## src/rtl/serial_add_pkg.sv

```systemverilog
// Package for the bit-serial adder sequencer.
// Holds the 2-bit FSM state encoding and the counter-width helper shared by
// the top module and anything that needs to size its step counter.
package serial_add_pkg;

    typedef enum logic [1:0] {
        ST_IDLE = 2'd0,
        ST_RUN  = 2'd1,
        ST_DONE = 2'd2
    } state_t;

    // Width of the bit counter: enough to count 0 .. width-1.
    function automatic int cnt_w(input int width);
        return $clog2(width);
    endfunction

endpackage

```

## src/rtl/serial_add_ctrl_fa.sv

```systemverilog
// fa: the shared 1-bit full-adder cell.
// Ports:
//   a, b, cin  in   1  addend bits and carry-in
//   sum        out  1  a ^ b ^ cin
//   cout       out  1  majority(a, b, cin)
module fa (
    input  logic a,
    input  logic b,
    input  logic cin,
    output logic sum,
    output logic cout
);

    assign sum  = a ^ b ^ cin;
    assign cout = (a & b) | (a & cin) | (b & cin);

endmodule

```

## src/rtl/serial_add_ctrl.sv

```systemverilog
// serial_add_ctrl: bit-serial adder sequencer.
// Adds op_a + op_b + cin one bit per clock, LSB first, through a single shared
// full-adder cell. Operands enter on a valid/ready port (accepted only in IDLE),
// the WIDTH-bit sum and carry-out leave on a valid/ready port (held in DONE).
// Ports:
//   clk        in   1      rising-edge clock
//   rst_n      in   1      asynchronous active-low reset
//   in_valid   in   1      operands valid
//   in_ready   out  1      operands can be accepted (IDLE only)
//   op_a/op_b  in   WIDTH  operands
//   cin        in   1      carry-in
//   flush      in   1      synchronous abort, returns to IDLE
//   busy       out  1      serial addition in progress (RUN)
//   out_valid  out  1      sum/cout valid (DONE)
//   out_ready  in   1      consumer takes the result
//   sum        out  WIDTH  (op_a + op_b + cin) mod 2^WIDTH
//   cout       out  1      carry out of bit WIDTH-1
module serial_add_ctrl
    import serial_add_pkg::*;
#(
    parameter int WIDTH = 8
) (
    input  logic             clk,
    input  logic             rst_n,
    input  logic             in_valid,
    output logic             in_ready,
    input  logic [WIDTH-1:0] op_a,
    input  logic [WIDTH-1:0] op_b,
    input  logic             cin,
    input  logic             flush,
    output logic             busy,
    output logic             out_valid,
    input  logic             out_ready,
    output logic [WIDTH-1:0] sum,
    output logic             cout
);

    localparam int CNT_W = cnt_w(WIDTH);
    localparam logic [CNT_W-1:0] CNT_LAST = CNT_W'(WIDTH - 1);

    state_t           state_r;
    logic [WIDTH-1:0] a_sh_r;
    logic [WIDTH-1:0] b_sh_r;
    logic [WIDTH-1:0] sum_sh_r;
    logic             carry_r;
    logic [CNT_W-1:0] cnt_r;

    // Output registers: sum/cout must survive past DONE while the shifters
    // are reused by the next operation, so they are captured separately.
    logic [WIDTH-1:0] sum_r;
    logic             cout_r;
    logic             in_ready_r;
    logic             busy_r;
    logic             out_valid_r;

    logic             fa_sum_s;
    logic             fa_cout_s;

    fa u_fa (
        .a    (a_sh_r[0]),
        .b    (b_sh_r[0]),
        .cin  (carry_r),
        .sum  (fa_sum_s),
        .cout (fa_cout_s)
    );

    // Sequencer FSM with datapath shifters and registered handshake outputs.
    always_ff @(posedge clk or negedge rst_n) begin
        if (!rst_n) begin
            state_r     <= ST_IDLE;
            a_sh_r      <= '0;
            b_sh_r      <= '0;
            sum_sh_r    <= '0;
            carry_r     <= 1'b0;
            cnt_r       <= '0;
            sum_r       <= '0;
            cout_r      <= 1'b0;
            in_ready_r  <= 1'b1;
            busy_r      <= 1'b0;
            out_valid_r <= 1'b0;
        end else begin
            case (state_r)
                ST_IDLE: begin
                    // flush outranks in_valid: nothing is accepted while flushing.
                    if (!flush && in_valid) begin
                        a_sh_r     <= op_a;
                        b_sh_r     <= op_b;
                        carry_r    <= cin;
                        cnt_r      <= '0;
                        state_r    <= ST_RUN;
                        in_ready_r <= 1'b0;
                        busy_r     <= 1'b1;
                    end
                end
                ST_RUN: begin
                    if (flush) begin
                        carry_r    <= 1'b0;
                        cnt_r      <= '0;
                        state_r    <= ST_IDLE;
                        in_ready_r <= 1'b1;
                        busy_r     <= 1'b0;
                    end else begin
                        sum_sh_r <= {fa_sum_s, sum_sh_r[WIDTH-1:1]};
                        carry_r  <= fa_cout_s;
                        a_sh_r   <= a_sh_r >> 1;
                        b_sh_r   <= b_sh_r >> 1;
                        if (cnt_r == CNT_LAST) begin
                            // Last bit: publish the completed result directly from
                            // the adder so it is visible on the first DONE cycle.
                            cnt_r       <= '0;
                            sum_r       <= {fa_sum_s, sum_sh_r[WIDTH-1:1]};
                            cout_r      <= fa_cout_s;
                            state_r     <= ST_DONE;
                            busy_r      <= 1'b0;
                            out_valid_r <= 1'b1;
                        end else begin
                            cnt_r <= cnt_r + CNT_W'(1);
                        end
                    end
                end
                ST_DONE: begin
                    // out_ready completes the transfer; flush drops it. Either way
                    // the block returns to IDLE and sum/cout keep their value.
                    if (flush || out_ready) begin
                        state_r     <= ST_IDLE;
                        out_valid_r <= 1'b0;
                        in_ready_r  <= 1'b1;
                    end
                end
                default: begin
                    state_r     <= ST_IDLE;
                    carry_r     <= 1'b0;
                    cnt_r       <= '0;
                    in_ready_r  <= 1'b1;
                    busy_r      <= 1'b0;
                    out_valid_r <= 1'b0;
                end
            endcase
        end
    end

    assign in_ready  = in_ready_r;
    assign busy      = busy_r;
    assign out_valid = out_valid_r;
    assign sum       = sum_r;
    assign cout      = cout_r;

endmodule

```

## config.mk

```make
export PLATFORM = asap7
export DESIGN_NAME = serial_add_ctrl
export DESIGN_NICKNAME = d
export VERILOG_FILES = /design/src/rtl/serial_add_pkg.sv /design/src/rtl/serial_add_ctrl_fa.sv /design/src/rtl/serial_add_ctrl.sv
export SDC_FILE = /design/constraint.sdc
export NUM_CORES = 1
export LEC_CHECK = 0
export ABC_AREA = 1
export ABC_CLOCK_PERIOD_IN_PS = 340
export BUFFER_PORTS_ARGS = -buffer_cell BUFx2_ASAP7_75t_R
export CAP_MARGIN = 20
export CORE_ASPECT_RATIO = 1.75
export CORE_MARGIN = 1
export CORE_UTILIZATION = 50
export CORNER = WC
export DETAILED_ROUTE_END_ITERATION = 8
export PLACE_DENSITY = 0.75
export SYNTH_ARGS = -nofsm -noshare
export SYNTH_HDL_FRONTEND = slang
export SYNTH_SLANG_ARGS = --single-unit
```

## constraint.sdc

```tcl
# times in ps, capacitances in fF
create_clock -name clk -period 340 [get_ports clk]
set_input_delay 51 -clock clk [delete_from_list [all_inputs] [get_ports clk]]
set_output_delay 51 -clock clk [all_outputs]
set_load 2 [all_outputs]
```

==> results of run 1 <==
through the flow:
stage / std cells / setup WS, ps / power [mW]
after global placement: 390 / -4.25 / 0.266
after CTS: 408 / -4.25 / 0.327
after floorplan: 276 / -4.81 / 0.246
after detailed placement: 390 / -10.1 / 0.267
final: 415 / 3.25 / 0.328
after global routing: 415 / -7.84 / 0.342
worst max path at each step:
stage,endpoint,slack (ps),depth (start not counted)
2_1_floorplan,a_sh_r[0]$_DFFE_PN0P_,-5,6
3_3_place_gp,in_ready$_DFFE_PN1P_,-4,5
3_5_place_dp,a_sh_r[2]$_DFFE_PN0P_,-10,5
4_1_cts,a_sh_r[1]$_DFFE_PN0P_,-4,5
5_1_grt,sum[7]$_DFFE_PN0P_,-8,6
6_report,b_sh_r[4]$_DFFE_PN0P_,3,5
state kept, by name, indices dropped and copies added, names as in the netlist:
signal,count
a_sh_r,8
b_sh_r,8
busy,1
carry_r,1
cnt_r,3
cout,1
in_ready,1
out_valid,1
state_r,2
sum,8
sum_sh_r,7
metal layers:
metal	GRT usage, %	part of all wire, %	up-vias
M1	-	-	876
M2	14.0	35	1178
M3	15.5	54	94
M4	2.11	6.3	26
M5	2.93	4.3	0
M6	0	0	0
M7	0	0	-
area by class of cell:
| type | count | area [sq um] |
|---|---|---|
| Sequential cell | 41 | 15.5 |
| Inverter | 46 | 2.11 |
| Clock inverter | 1 | 0.0729 |
| Timing Repair Buffer | 64 | 5.73 |
| Multi-Input combinational cell | 137 | 14.1 |
| Fill cell | 362 | 22.0 |
| Tap cell | 78 | 2.27 |
| Tie cell | 41 | 1.79 |
| Clock buffer | 7 | 0.612 |
kinds of logic (layout without fill, tap and decap cells):
group,count (synthesis),in the layout,synth area share [%]
adders and majority gates,1,1,0.620
DFF,41,41,47.2
buffers and inverters,57,118,10.2
other,1,41,0.133
AOI/OAI and AO/OA,59,59,19.7
and+or+nand+nor,76,76,21.7
xor gates and xnor gates,1,1,0.487
Yosys cell counts:
cell type    instances
BUFx6f               3
OA21x2              16
BUFx3                4
AOI21x1             18
INVx4                2
TIEHIx1              1
BUFx12f              1
BUFx2                3
AND3x1               2
AND2x2               2
OAI21x1              3
OAI22x1              4
NOR2x1              28
NOR2x2               1
NAND2x1             39
AO21x1              16
NAND3x2              1
XNOR2x2              1
INVx1               44
FAx1                 1
NAND3x1              2
DFFASRHQNx1         41
AOI211x1             1
NOR3x1               1
AO31x2               1
tightest hold or removal path: cells and delay by family:
| family | cells | cell delay (ps) |
|---|---|---|
| AO/OA/AOI/OAI | 1 | 31 |
| buffers and inverters | 1 | 22 |
| AND/OR/NAND/NOR | 1 | 16 |
repair_timing:
action,in CTS,in global routing
hold buffers,5,0
pin swaps,0,7
cloned,1,0
endpoints found under the hold margin,20,0
gates resized for setup,6,5
setup buffers,4,7
setup endpoints to repair,24,32
power groups by stage:
stage / clock network, mW / logic [mW] / registers (mW)
floorplan: 0 / 0.0919 / 0.154
global route: 0.0619 / 0.128 / 0.152
detailed placement: 0 / 0.114 / 0.154
CTS: 0.0588 / 0.118 / 0.150
global placement: 0 / 0.112 / 0.153
finish: 0.0570 / 0.121 / 0.150
==> flow_metrics.tcl, run 1 <==
set metrics [dict create \
    status "complete, no violations" \
    grt_pass1_vias 2192 \
    synth_largest_area_cell "DFFASRHQNx1" \
    power.density_nw_per_um2 7770 \
    drt_wl_total_microns 552 \
    ys_types 25 \
    path_buf_inv 3 \
    fmax_mhz 2970 \
    worst_setup_path_end_kind "register" \
    finalSetupTns_ps 0 \
    yosysWarnings 1 \
    utilization_pct 65.7 \
    synth_cells 236 \
    maxCapViolations 0 \
    cpPeakStageDelay_ps 105 \
    crit_arrival_ps 388 \
    cts_root_buffer "BUFx2" \
    grt_first_pass_wirelength_microns 941 \
    final_cell_area_sq_um 42.2 \
    combPwrFrac_pct 36.8 \
    h-tree-depth 2 \
    cts_made_buffers 5 \
    crit_required_ps 392 \
    tightest_slew_ps 130 \
    syn_avg_cell_area_sq_um 0.139 \
    critical_path_class "register to register" \
    final_common_cell "BUFx2" \
    grt_usage_pct 7.07 \
    clk_pin_slew_ps 57 \
    reg2reg_depth 5 \
    slowest_stage "DFFASRHQNx1" \
    clock_skew_ps 9.31 \
    core-area_sq_um 64.3 \
    ir_worst_vdd_uv 1900 \
    synth-seq-cells 41 \
    cp_cell_sequence "BUFx3 > AOI211x1 > BUFx6f > BUFx4f > AOI21x1" \
    area_growth_pct 28.3 \
    p_leak_nw 387 \
    p_switching_uw 115 \
    clkPwrFrac_pct 17.4 \
    reg2reg_to "b_sh_r[4]$_DFFE_PN0P_" \
    p_seq_share_pct 45.8 \
    placementRows 39 \
    dr_wl_m3_microns 298 \
    worstHoldStart "out_ready" \
    drv_slew 0 \
    seq_area_frac_synth_pct 47.2 \
    clockBufferDepth 2 \
    yosys-top-cells-area "DFFASRHQNx1 47%, NAND2x1 10%, NOR2x1 7.4%" \
    drc 0 \
    min_period_over_period_pct 99.0 \
    drt_iter0_drc 48 \
    cp-startpoint "state_r[0]$_DFFE_PN0P_" \
    die_x_microns 8.13 \
    grt-ovfl-total 0 \
    wl_per_cell_microns 1.33 \
    netSwitchingFraction_pct 35.0 \
    setup_viol 0 \
    antenna_cells 0 \
    m2_length_microns 194 \
    wl_m4_microns 35 \
    ant_nets 0 \
    ios 34 \
    holdCritPathClass "primary input to register" \
    clkSinkCount 41 \
    relSlewSlack_pct 59.5 \
    fin_crit_ps 337 \
    cts_tree "built" \
    min_to "state_r[1]$_DFFE_PN0P_" \
    start_util_pct 51.2 \
    drive_gt1_share_pct 29.4 \
    die_y_microns 12.7 \
    nets 359 \
    grt_max_degree 29 \
    io_buffers 33 \
    hold_violations 0 \
    final_cell_mix "55 x BUFx2, 43 x INVx1, 41 x DFFASRHQNx1, 41 x TIEHIx1, 38 x NAND2x1" \
    crit_family "buffers and inverters" \
    synth_top_cell_area_share_pct 47.2 \
    p_int_uw 213 \
    dieArea_sq_um 104 \
    syn_area_sq_um 32.9 \
    rsz0062_at_grt "yes" \
    startpoint_type "register" \
    vias_per_cell 5.24 \
    hpwl_microns 405 \
    path_max_fanout 11 \
    clk_latency_ps 82 \
    r2r_start "state_r[0]$_DFFE_PN0P_" \
    placedInstanceArea_sq_um 39.5 \
    min_path_cells 3 \
    drt-pass1-iter-count 2 \
    rrSetupSlack_ps 3 \
    place_congestion 0.531 \
    whs_ps 9.77 \
    num_vias 2174 \
]
(Power assumes the default switching activity.)
==> inputs of run 2 (changes only) <==
- CTS_BUF_LIST: default -> BUFx8_ASAP7_75t_R
- MAX_ROUTING_LAYER: default -> M5
==> run 2 against run 1 <==
  * Combinational power hardly changed
  * Sequential share of layout area grew 0.41 points
  * Critical endpoint is now in_ready$_DFFE_PN1P_
  * Non-clock buffer count is 6 lower
  * Global-route usage is 2.0 points higher
  * Utilization is 0.73 points lower
  * Largest cell class unchanged
  * Fmax is 1.5% higher
  * Final cell count decreased by 1.4%
  * Sequential cell count unchanged
  * Die area unchanged
==> flow_metrics.tcl, run 2 (synthesis results as in run 1) <==
set metrics [dict create \
    status "complete, no violations" \
    ios 34 \
    critical_path_class "register to register" \
    die_x_microns 8.13 \
    ant_nets 0 \
    num_vias 2171 \
    r2r_start "state_r[1]$_DFFE_PN0P_" \
    cts_tree "built" \
    min_period_over_period_pct 97.6 \
    placedInstanceArea_sq_um 39.5 \
    fin_crit_ps 332 \
    crit_arrival_ps 369 \
    grt_first_pass_wirelength_microns 927 \
    rrSetupSlack_ps 8 \
    clk_latency_ps 68 \
    place_congestion 0.534 \
    antenna_cells 0 \
    relSlewSlack_pct 61.1 \
    startpoint_type "register" \
    clock_skew_ps 3.49 \
    multiInputGateArea_sq_um 14.1 \
    cts_root_buffer "BUFx8" \
    worst_slack_ps 8.30 \
    start_util_pct 51.2 \
    clkSinkCount 41 \
    min_to "a_sh_r[7]$_DFFE_PN0P_" \
    utilization_pct 65.0 \
    nets 353 \
    wl_per_cell_microns 1.36 \
    dieArea_sq_um 104 \
    preCtsSetupSlack_ps -7.25 \
    path_max_fanout 8 \
    drt-pass1-iter-count 4 \
    cp_cell_sequence "BUFx6f > NAND3x2 > BUFx4f > NAND3x1 > AOI21x1" \
    core-area_sq_um 64.3 \
    cpPeakStageDelay_ps 122 \
    crit_required_ps 377 \
    worst_setup_path_end_kind "register" \
    grt-ovfl-total 0 \
    slowest_stage "DFFASRHQNx1" \
    grt_max_degree 29 \
    grt_pass1_vias 2108 \
    maxCapViolations 0 \
    clockBufferDepth 2 \
    num-fill-cells 385 \
    hpwl_microns 411 \
    final_common_cell "BUFx2" \
    reg2reg_to "in_ready$_DFFE_PN1P_" \
    drive_gt1_share_pct 27.5 \
    final_cell_area_sq_um 41.8 \
    area_growth_pct 26.8 \
    worstHoldStart "op_a[7]" \
    drt_wl_total_microns 556 \
    drv_slew 0 \
    min_path_cells 3 \
    fmax_mhz 3010 \
    cts_made_buffers 5 \
    setup_viol 0 \
    placementRows 39 \
    vias_per_cell 5.31 \
    register_area_sq_um 15.5 \
    die_y_microns 12.7 \
    drt_iter0_drc 35 \
    p_leak_nw 376 \
    drc 0 \
    rsz0062_at_grt "yes" \
    grt_usage_pct 9.09 \
    holdCritPathClass "primary input to register" \
    h-tree-depth 2 \
    ir_worst_vdd_uv 2650 \
    power.density_nw_per_um2 8330 \
    final_cell_mix "46 x BUFx2, 45 x INVx1, 41 x DFFASRHQNx1, 41 x TIEHIx1, 38 x NAND2x1" \
    clk_pin_slew_ps 23 \
    tightest_slew_ps 124 \
    hold_violations 0 \
    io_buffers 33 \
    reg2reg_depth 5 \
]
==> run 2: changes by cell type in the layout (fill, tap and decap cells not counted), sizes merged <==
cell and delta:
BUF -8, INV +2
==> run 2: metal layers <==
metal / global-route usage, % / routed length [microns] / up-vias
M7: - / 0 / -
M6: - / 0 / 0
M5: 3.02 / 22 / 0
M4: 1.79 / 33 / 25
M3: 15.0 / 302 / 102
M2: 14.0 / 197 / 1179
M1: - / - / 865
==> run 2: cell type report <==
type / count / area share, %
flip-flops and latches: 41 / 37.2
multi-input cells: 137 / 33.7
repair buffers: 58 / 11.8
well taps: 78 / 5.45
inverters: 46 / 5.03
tie cells: 41 / 4.29
clock buffers: 5 / 2.09
clock inverters: 3 / 0.384
==> run 2: what timing repair did <==
item | in CTS | in global routing
setup buffers | 1 | 8
pin swaps | 0 | 1
endpoints found under the setup margin | 10 | 13
hold endpoints to repair | 16 | 0
hold buffers | 1 | 0
gates resized for setup | 2 | 5
cloned | 0 | 1
==> run 2: worst max path at each step <==
| stage | start | endpoint | cells after the start |
|---|---|---|---|
| 2_1_floorplan | state_r[0]$_DFFE_PN0P_ | a_sh_r[0]$_DFFE_PN0P_ | 6 |
| 3_3_place_gp | state_r[0]$_DFFE_PN0P_ | cnt_r[2]$_DFFE_PN0P_ | 5 |
| 3_5_place_dp | state_r[0]$_DFFE_PN0P_ | a_sh_r[2]$_DFFE_PN0P_ | 5 |
| 4_1_cts | state_r[0]$_DFFE_PN0P_ | a_sh_r[2]$_DFFE_PN0P_ | 5 |
| 5_1_grt | state_r[0]$_DFFE_PN0P_ | sum[5]$_DFFE_PN0P_ | 6 |
| 6_report | state_r[1]$_DFFE_PN0P_ | in_ready$_DFFE_PN1P_ | 5 |
==> run 2: stage by stage <==
step           hold slack, ps  power, mW  setup TNS, ps  std cells
3_5_place_dp             76.7      0.267          -49.8        390
3_3_place_gp             75.0      0.265          -15.7        390
2_1_floorplan            8.16      0.246          -53.3        276
6_report                 10.0      0.348              0        409
4_1_cts                  8.61      0.345              0        400
5_1_grt                  9.22      0.361          -2.16        409
==> run 2: report_power, final <==
part / internal [mW] / switching (mW)
registers: 0.135 / 0.0164
clock network: 0.0407 / 0.0364
logic: 0.0543 / 0.0646
total: 0.230 / 0.117
==> run 2: critical path, delay by kind of cell (launching register included) <==
family                 cells  cell delay (ps)
AO/OA/AOI/OAI              1               19
buffers and inverters      2               98
flip-flops                 1              122
AND/OR/NAND/NOR            2               61
==> inputs of run 3 (changes only) <==
- BUFFER_PORTS_ARGS: -buffer_cell BUFx2_ASAP7_75t_R -> default
- DONT_BUFFER_PORTS: default -> 1
- PLACE_DENSITY: 0.75 -> 0.7
==> run 3 against run 2 <==
  * Sequential cell count unchanged
  * Hold slack got worse by 6.0 ps
  * Critical path depth is 1 higher
  * First-iteration DRC count down 60%
  * Power is 2.5% lower
  * Final cell count down 10%
  * Clock skew fell by 0.36 ps
  * Register-to-register slack is essentially flat
  * Utilization fell by 4.9 points
==> flow_metrics.tcl, run 3 (synthesis results as in run 1) <==
set metrics [dict create \
    dieArea_sq_um 104 \
    worstHoldStart "out_ready" \
    final_common_cell "INVx1" \
    holdCritPathClass "primary input to register" \
    m2_length_microns 181 \
    crit_arrival_ps 368 \
    startpoint_type "register" \
    power.density_nw_per_um2 8790 \
    setup_viol 0 \
    core-area_sq_um 64.3 \
    wl_per_cell_microns 1.40 \
    num_vias 1973 \
    grt_pass1_vias 2030 \
    fmax_mhz 3030 \
    ios 34 \
    start_util_pct 51.2 \
    num-fill-cells 383 \
    wl_m4_microns 33 \
    multiInputGateArea_sq_um 14.1 \
    clkSinkCount 41 \
    worst_setup_path_end_kind "register" \
    area_growth_pct 17.2 \
    drt_wl_total_microns 517 \
    place_congestion 0.540 \
    drt_iter0_drc 14 \
    hpwl_microns 396 \
    maxCapViolations 0 \
    placementRows 39 \
    drive_gt1_share_pct 17.2 \
    reg2reg_to "a_sh_r[6]$_DFFE_PN0P_" \
    final_cell_area_sq_um 38.6 \
    register_area_sq_um 15.5 \
    die_y_microns 12.7 \
    grt_max_degree 42 \
    rrSetupSlack_ps 9 \
    clock_skew_ps 3.13 \
    cts_root_buffer "BUFx8" \
    placedInstanceArea_sq_um 36.9 \
    fin_crit_ps 331 \
    reg2reg_depth 6 \
    vias_per_cell 5.36 \
    p_leak_nw 324 \
    min_period_over_period_pct 97.2 \
    whs_ps 3.97 \
    tightest_slew_ps 111 \
    antenna_cells 0 \
    clockBufferDepth 2 \
    clk_pin_slew_ps 22 \
    ir_worst_vdd_uv 1950 \
    nets 313 \
    relSlewSlack_pct 65.4 \
    grt_first_pass_wirelength_microns 900 \
    hold_violations 0 \
    die_x_microns 8.13 \
    rsz0062_at_grt "no" \
    r2r_start "state_r[0]$_DFFE_PN0P_" \
    drv_slew 0 \
    dr_wl_m3_microns 276 \
    grt-ovfl-total 0 \
    final_cell_mix "45 x INVx1, 41 x DFFASRHQNx1, 41 x TIEHIx1, 38 x NAND2x1, 27 x NOR2x1" \
    io_buffers 0 \
    crit_required_ps 378 \
    path_max_fanout 28 \
    ant_nets 0 \
    grt_usage_pct 8.86 \
    min_to "state_r[1]$_DFFE_PN0P_" \
    h-tree-depth 2 \
    cts_made_buffers 5 \
    min_path_cells 2 \
    cts_tree "built" \
    drt-pass1-iter-count 2 \
    clk_latency_ps 67 \
    status "complete, no violations" \
    critical_path_class "register to register" \
    drc 0 \
]
## run 3: report_power, final
| part | internal, mW | switching [mW] |
|---|---|---|
| clock | 0.0473 | 0.0348 |
| sequential | 0.135 | 0.0166 |
| combinational | 0.0450 | 0.0600 |
## run 3: worst max-delay path by stage
| stage | from | to | slack, ps | cells after the start |
|---|---|---|---|---|
| global placement | state_r[1]$_DFFE_PN0P_ | state_r[0]$_DFFE_PN0P_ | -6 | 5 |
| global route | state_r[0]$_DFFE_PN0P_ | a_sh_r[6]$_DFFE_PN0P_ | 0.8 | 6 |
| finish | state_r[0]$_DFFE_PN0P_ | a_sh_r[6]$_DFFE_PN0P_ | 9 | 6 |
| floorplan | state_r[0]$_DFFE_PN0P_ | a_sh_r[0]$_DFFE_PN0P_ | -5 | 6 |
| CTS | state_r[0]$_DFFE_PN0P_ | cnt_r[2]$_DFFE_PN0P_ | 5 | 5 |
| detailed placement | state_r[1]$_DFFE_PN0P_ | state_r[0]$_DFFE_PN0P_ | -9 | 5 |
## run 3: what timing repair did
action	4_1_cts	5_1_grt
setup buffers	1	0
pin swaps	0	0
hold buffers	4	0
hold endpoints to repair	43	0
setup endpoints to repair	8	2
## run 3: area by class of cell
class                   count  area share [%]
multi-input cells         137            36.5
well taps                  78            5.89
inverters                  46            5.44
tie cells                  41            4.65
repair buffers             18            4.42
clock inverters             1           0.113
flip-flops and latches     41            40.3
clock buffers               6            2.72
## run 3: through the flow
step / power, mW / setup TNS (ps) / setup slack [ps] / util, % / cells
after floorplan: 0.246 / -53.3 / -4.81 / - / 276
after global placement: 0.255 / -14.5 / -5.92 / 57.5 / 356
after detailed placement: 0.256 / -31.8 / -9.42 / 57.5 / 356
after CTS: 0.342 / 0 / 4.95 / 60.0 / 368
after global routing: 0.352 / 0 / 0.799 / 60.1 / 368
final: 0.339 / 0 / 9.46 / 60.1 / 368
## run 3: worst max-delay path, stage by stage (launching register included)
cell and delay (ps):
DFFASRHQNx1 110, INVx4 31, NAND2x2 29, BUFx6f 51
NAND2x1 23, OA21x2 31, AOI21x1 17
## run 3: per-layer routing
metal,global-route usage [%],vias to the layer above,share of wire (%)
M4,2.43,22,6.4
M7,-,-,0
M5,3.02,0,5.0
M3,14.6,76,53
M6,-,0,0
M2,13.0,1092,35
M1,-,783,-
